## src/rtl/register_mode_pkg.sv

```systemverilog
// Shared types for the RegisterMode configuration controller:
// FSM states, address field codes and mode encodings.
package register_mode_pkg;

  typedef enum logic [1:0] {
    IDLE = 2'd0,
    WR   = 2'd1,
    RD   = 2'd2,
    RESP = 2'd3
  } state_t;

  localparam logic [1:0] FLD_MODE  = 2'd0;
  localparam logic [1:0] FLD_CONST = 2'd1;
  localparam logic [1:0] FLD_VALUE = 2'd2;
  localparam logic [1:0] FLD_RSVD  = 2'd3;

  localparam logic [1:0] MODE_CONST  = 2'h0;
  localparam logic [1:0] MODE_VALUE  = 2'h1;
  localparam logic [1:0] MODE_BYPASS = 2'h2;
  localparam logic [1:0] MODE_DELAY  = 2'h3;

endpackage

```

## src/rtl/register_mode_cfg_ctrl_decode.sv

```systemverilog
// Splits a config address into slice select and field,
// flagging slice indices beyond the populated bank.
module register_mode_cfg_decode
  import register_mode_pkg::*;
#(
  parameter int NUM_REGS = 4,
  parameter int IDX_W    = 2
) (
  input  logic [IDX_W+1:0]    addr,
  output logic [1:0]          field,
  output logic                inRange,
  output logic [NUM_REGS-1:0] sel
);

  logic [IDX_W-1:0] idx;

  always_comb begin
    idx     = addr[IDX_W+1:2];
    field   = addr[1:0];
    inRange = {1'b0, idx} < (IDX_W+1)'(NUM_REGS);
    sel     = '0;
    for (int i = 0; i < NUM_REGS; i++)
      sel[i] = (idx == IDX_W'(i));
  end

endmodule

```

## src/rtl/register_mode_cfg_ctrl.sv

```systemverilog
// Config-bus sequencer for a bank of RegisterMode slices:
// holds mode/const_, pulses register writes, answers reads.
module register_mode_cfg_ctrl
  import register_mode_pkg::*;
#(
  parameter int         NUM_REGS   = 4,
  parameter int         WIDTH      = 4,
  parameter logic [1:0] MODE_RESET = MODE_CONST,
  localparam int        IDX_W      = (NUM_REGS > 1) ? $clog2(NUM_REGS) : 1
) (
  input  logic                      CLK,
  input  logic                      ASYNCRESET,
  input  logic                      cfg_valid,
  output logic                      cfg_ready,
  input  logic                      cfg_write,
  input  logic [IDX_W+1:0]          cfg_addr,
  input  logic [WIDTH-1:0]          cfg_wdata,
  output logic                      rd_valid,
  output logic [WIDTH-1:0]          rd_data,
  output logic                      cfg_err,
  output logic [2*NUM_REGS-1:0]     mode,
  output logic [WIDTH*NUM_REGS-1:0] const_,
  output logic [NUM_REGS-1:0]       config_we,
  output logic [WIDTH-1:0]          config_data,
  input  logic [WIDTH*NUM_REGS-1:0] slice_value
);

  state_t              state, stateNxt;
  logic [1:0]          field;
  logic                inRange;
  logic [NUM_REGS-1:0] sel;
  logic [NUM_REGS-1:0] rdSel;
  logic [1:0]          rdField;
  logic                rdInRange;
  logic [WIDTH-1:0]    rdMux;
  logic                accept;

  register_mode_cfg_decode #(
    .NUM_REGS(NUM_REGS),
    .IDX_W   (IDX_W)
  ) u_decode (
    .addr   (cfg_addr),
    .field  (field),
    .inRange(inRange),
    .sel    (sel)
  );

  assign cfg_ready = (state == IDLE);
  assign accept    = cfg_valid && cfg_ready;

  always_ff @(posedge CLK or posedge ASYNCRESET) begin
    if (ASYNCRESET) state <= IDLE;
    else            state <= stateNxt;
  end

  always_comb begin
    stateNxt = state;
    unique case (state)
      IDLE: if (cfg_valid) stateNxt = cfg_write ? WR : RD;
      WR:   stateNxt = IDLE;
      RD:   stateNxt = RESP;
      RESP: stateNxt = IDLE;
    endcase
  end

  // Read data is taken in the RD cycle so slice_value is sampled at T+1
  always_comb begin
    rdMux = '0;
    for (int i = 0; i < NUM_REGS; i++) begin
      if (rdInRange && rdSel[i]) begin
        unique case (rdField)
          FLD_MODE:  rdMux = WIDTH'(mode[2*i +: 2]);
          FLD_CONST: rdMux = const_[WIDTH*i +: WIDTH];
          FLD_VALUE: rdMux = slice_value[WIDTH*i +: WIDTH];
          FLD_RSVD:  rdMux = '0;
        endcase
      end
    end
  end

  always_ff @(posedge CLK or posedge ASYNCRESET) begin
    if (ASYNCRESET) begin
      mode        <= {NUM_REGS{MODE_RESET}};
      const_      <= '0;
      config_we   <= '0;
      config_data <= '0;
      rd_valid    <= 1'b0;
      rd_data     <= '0;
      cfg_err     <= 1'b0;
      rdSel       <= '0;
      rdField     <= FLD_MODE;
      rdInRange   <= 1'b0;
    end else begin
      config_we <= '0;
      rd_valid  <= 1'b0;
      cfg_err   <= 1'b0;
      if (accept && cfg_write) begin
        cfg_err <= !inRange;
        if (inRange) begin
          unique case (field)
            FLD_MODE:
              for (int i = 0; i < NUM_REGS; i++)
                if (sel[i]) mode[2*i +: 2] <= cfg_wdata[1:0];
            FLD_CONST:
              for (int i = 0; i < NUM_REGS; i++)
                if (sel[i]) const_[WIDTH*i +: WIDTH] <= cfg_wdata;
            FLD_VALUE: begin
              config_data <= cfg_wdata;
              config_we   <= sel;
            end
            FLD_RSVD: ;
          endcase
        end
      end
      if (accept && !cfg_write) begin
        rdSel     <= sel;
        rdField   <= field;
        rdInRange <= inRange;
      end
      if (state == RD) begin
        rd_valid <= 1'b1;
        rd_data  <= rdMux;
        cfg_err  <= !rdInRange;
      end
    end
  end

endmodule

```

## config.mk

```make
export PLATFORM = ihp-sg13g2
export DESIGN_NAME = register_mode_cfg_ctrl
export DESIGN_NICKNAME = d
export VERILOG_FILES = /design/src/rtl/register_mode_pkg.sv /design/src/rtl/register_mode_cfg_ctrl_decode.sv /design/src/rtl/register_mode_cfg_ctrl.sv
export SDC_FILE = /design/constraint.sdc
export NUM_CORES = 1
export LEC_CHECK = 0
export BUFFER_PORTS_ARGS = -buffer_cell sg13g2_buf_1
export CORE_MARGIN = 22
export CORE_UTILIZATION = 53
export CTS_CLUSTER_SIZE = 7
export DETAILED_ROUTE_END_ITERATION = 10
export PLACE_DENSITY_LB_ADDON = 0.05
export SLEW_MARGIN = 20
export SYNTH_ARGS = -nofsm -noshare
export SYNTH_HDL_FRONTEND = slang
export SYNTH_SLANG_ARGS = --single-unit
```

## constraint.sdc

```tcl
create_clock -name CLK -period 1.47 [get_ports CLK]
set_input_delay 0.147 -clock CLK [delete_from_list [all_inputs] [get_ports CLK]]
set_output_delay 0.147 -clock CLK [all_outputs]
set_load 0.02 [all_outputs]
```

==> summary.md <==
| Metric | Value |
|---|---|
| Buffers added on ports | 66 |
| Rows | 22 |
| Biggest area consumer among synthesized cells | dfrbpq_1 |
| Post-synthesis net count | 229 |
| Crit-path max FO | 6 |
| Filler cell count | 362 |
| Status | finished, final reports clean |
| Hold Path Class | primary input to register |
| Core ar. | 7260 µm² |
| Initial antenna violation count | 0 |
| Max-fanout violation count | 0 |
| Slew headroom | 88.9% |
| Cts bufs inserted | 9 |
| Clock slew at reported path FFs | 0.05 ns |
| Fin crit share | 82.5% |
| CP endpoint kind | register |
| Metal3 WL post-DR | 4050 µm |
| Skew final | 0.00476 ns |
| Synth warn | 1 |
| # diodes | 0 |
| CP Data Arrival Time | 1.33 ns |
| First-pass GRT wire length | 13100 µm |
| Final hold slack | 0.113 ns |
| Final setup fails | 0 |
| Post-CTS setup buffer count | 0 |
| FF-to-FF path depth | 5 |
| Post-CTS Resized | 0 |
| Post-DP HPWL | 6900 µm |
| Maximum clock frequency | 824 MHz |
| # IOs | 67 |
| Vias in the first global route | 1890 |
| Tapcell Cnt | 0 |
| First drt pass iteration count | 4 |
| All-Layer GR Usage | 7.00% |
| RSZ-0062 raised after global routing | false |
| Worst slew pin tran | 0.279 ns |
| TNS Setup | 0 ns |
| Metal4 routed WL | 87 µm |
| TritonCTS clock tree | done |
| Grt ovf | 0 |
| Hold wc startpoint | cfg_wdata[1] |
| Routed wire per std cell | 29.4 µm |
| Syn Area/Cell | 20.2 µm² |
| Static Leak | 180 nW |
| Top cells by area, synth | dfrbpq_1, mux2_1, nand2_1 |
| Vias | 1719 |
| VDD IR-drop max | 6090 µV |
| Area Overhead vs Synth | 16.8% |
| Share of layout cells above drive strength 1 | 6.99% |
| Clock Latency Late Sink | 0.23 ns |
| Largest net degree at the start of global routing | 9 |
| Drt initial violations | 84 |
| Antenna-violating nets left | 0 |
| Maximum Capacitance Violations | 0 |
| H-tree levels | 3 |
| Worst setup SP type | register |
| Die H | 131 µm |
| Clk buf depth | 2 |
| WP data required | 1.59 ns |
| Drt total wl | 8410 µm |
| Nets@finish | 315 |
| Initial Util | 55.8% |
| Hold-critical path depth | 2 |
| Full die area | 17300 µm² |
| Post-synth top area share | 56.8% |
| Final Hold Viols | 0 |
| Max-slew violation count | 0 |
| Reg2reg start | state[1] |
| Worst Path Class, Setup | register to register |
| Register area | 2300 µm² |
| Chip width | 131 µm |
| Multi-input logic area | 1650 µm² |
| Sequential area share after synthesis | 56.8% |
| Routability congestion estimate | 0.573 |
| Metal2 WL | 4260 µm |
| Yosys cell types | 23 |
| Final Critical Period | 1.21 ns |
| CTS hold repair buffers | 0 |
| Power Density | 874 nW/µm² |
| Mapped Cells | 201 |
| Clock Sinks | 47 |
| Root Buffer | buf_4 |
| Drt drc | 0 |
| Vias/cell | 6.01 |
| Flops & latches, synth | 47 |
| Critical Path Start | state[1] |
| Synth Cell Area | 4060 µm² |
==> state kept, by name, summed over array words and instances (netlist names), 2 cells and up <==
register and cells:
state 2, rd_data 4, const_ 16, rdSel 4, config_we 4, mode 8
rdField 2, config_data 4
==> worst max-delay path, stage by stage, from the launching register on <==
cell and delay, ns:
dfrbpq_1 0.22, nor2_2 0.08, nand3_1 0.24, or2_2 0.22
nor2_2 0.14, mux2_1 0.20
==> cells in the final DEF (no fill, tap or decap), types with 6 or more instances in the layout <==
cell and n:
buf_1 80, dfrbpq_1 47, mux2_1 40, nand2_1 18, nand2b_1 10, a21oi_1 10
nor2_1 9, buf_4 9, inv_1 8, a22oi_1 8, o21ai_1 8, nor2b_1 7
nand3_1 6
==> cell type report <==
| type | count | area share [%] |
|---|---|---|
| clock buffers | 9 | 2.76 |
| flip-flops and latches | 47 | 48.6 |
| multi-input cells | 139 | 34.9 |
| clock inverters | 1 | 0.115 |
| inverters | 7 | 0.804 |
| repair buffers | 83 | 12.8 |
==> cell usage after synthesis <==
cell type and instances:
nor2_1 9, inv_1 7, nor2b_1 7, nand3b_1 1
a21o_1 2, a21oi_1 10, buf_2 2, nand3_1 6
buf_1 6, nand4_1 2, nor3_2 1, or2_2 1
a221oi_1 3, nand2b_2 2, a22oi_1 8, nor4_1 3
dfrbpq_1 47, mux2_1 40, nor3_1 4, o21ai_1 8
nand2b_1 10, nor2_2 4, nand2_1 18
==> through the flow <==
step	utilization (%)	instance area, µm²	setup WS [ns]	cells	total power, mW
after floorplan	-	4060	0.294	201	3.28
after global placement	63.3	4600	0.276	276	3.67
after detailed placement	63.3	4600	0.261	276	3.69
after CTS	65.2	4740	0.254	286	4.17
after global routing	65.2	4740	0.152	286	4.36
final	65.2	4740	0.257	286	4.14
==> logic make-up (layout without fill, tap and decap cells) <==
family                 count (synthesis)  count (layout)  synth area share, %
muxes                                 40              40                 17.9
AOI/OAI and AO/OA                     31              31                 7.87
DFF                                   47              47                 56.8
buffers and inverters                 15             100                 2.46
and+or+nand+nor                       68              68                 15.0
==> final timing paths <==
check | slack, ns | end
worst min register to register | 0.28 | rd_data[3]
min in group asynchronous | 0.22 | config_we[3]
worst min-delay path | 0.11 | config_data[1]
worst max register to register | 0.26 | const_[13]
max in group asynchronous | 0.81 | const_[9]
worst max-delay path | 0.26 | const_[13]
==> where the power goes <==
| part | internal (mW) | switching, mW |
|---|---|---|
| combinational | 0.528 | 0.645 |
| sequential | 2.27 | 0.207 |
| clock | 0.227 | 0.266 |
==> per-layer routing <==
| metal | vias to the layer above | GRT usage, % | part of all wire (%) |
|---|---|---|---|
| Metal1 | 916 | - | - |
| Metal2 | 781 | 16.9 | 51 |
| Metal3 | 22 | 11.7 | 48 |
| Metal4 | 0 | 0 | 1.0 |
| Metal5 | - | 0 | 0 |
Note: power is estimated with default switching activity, not from simulation.
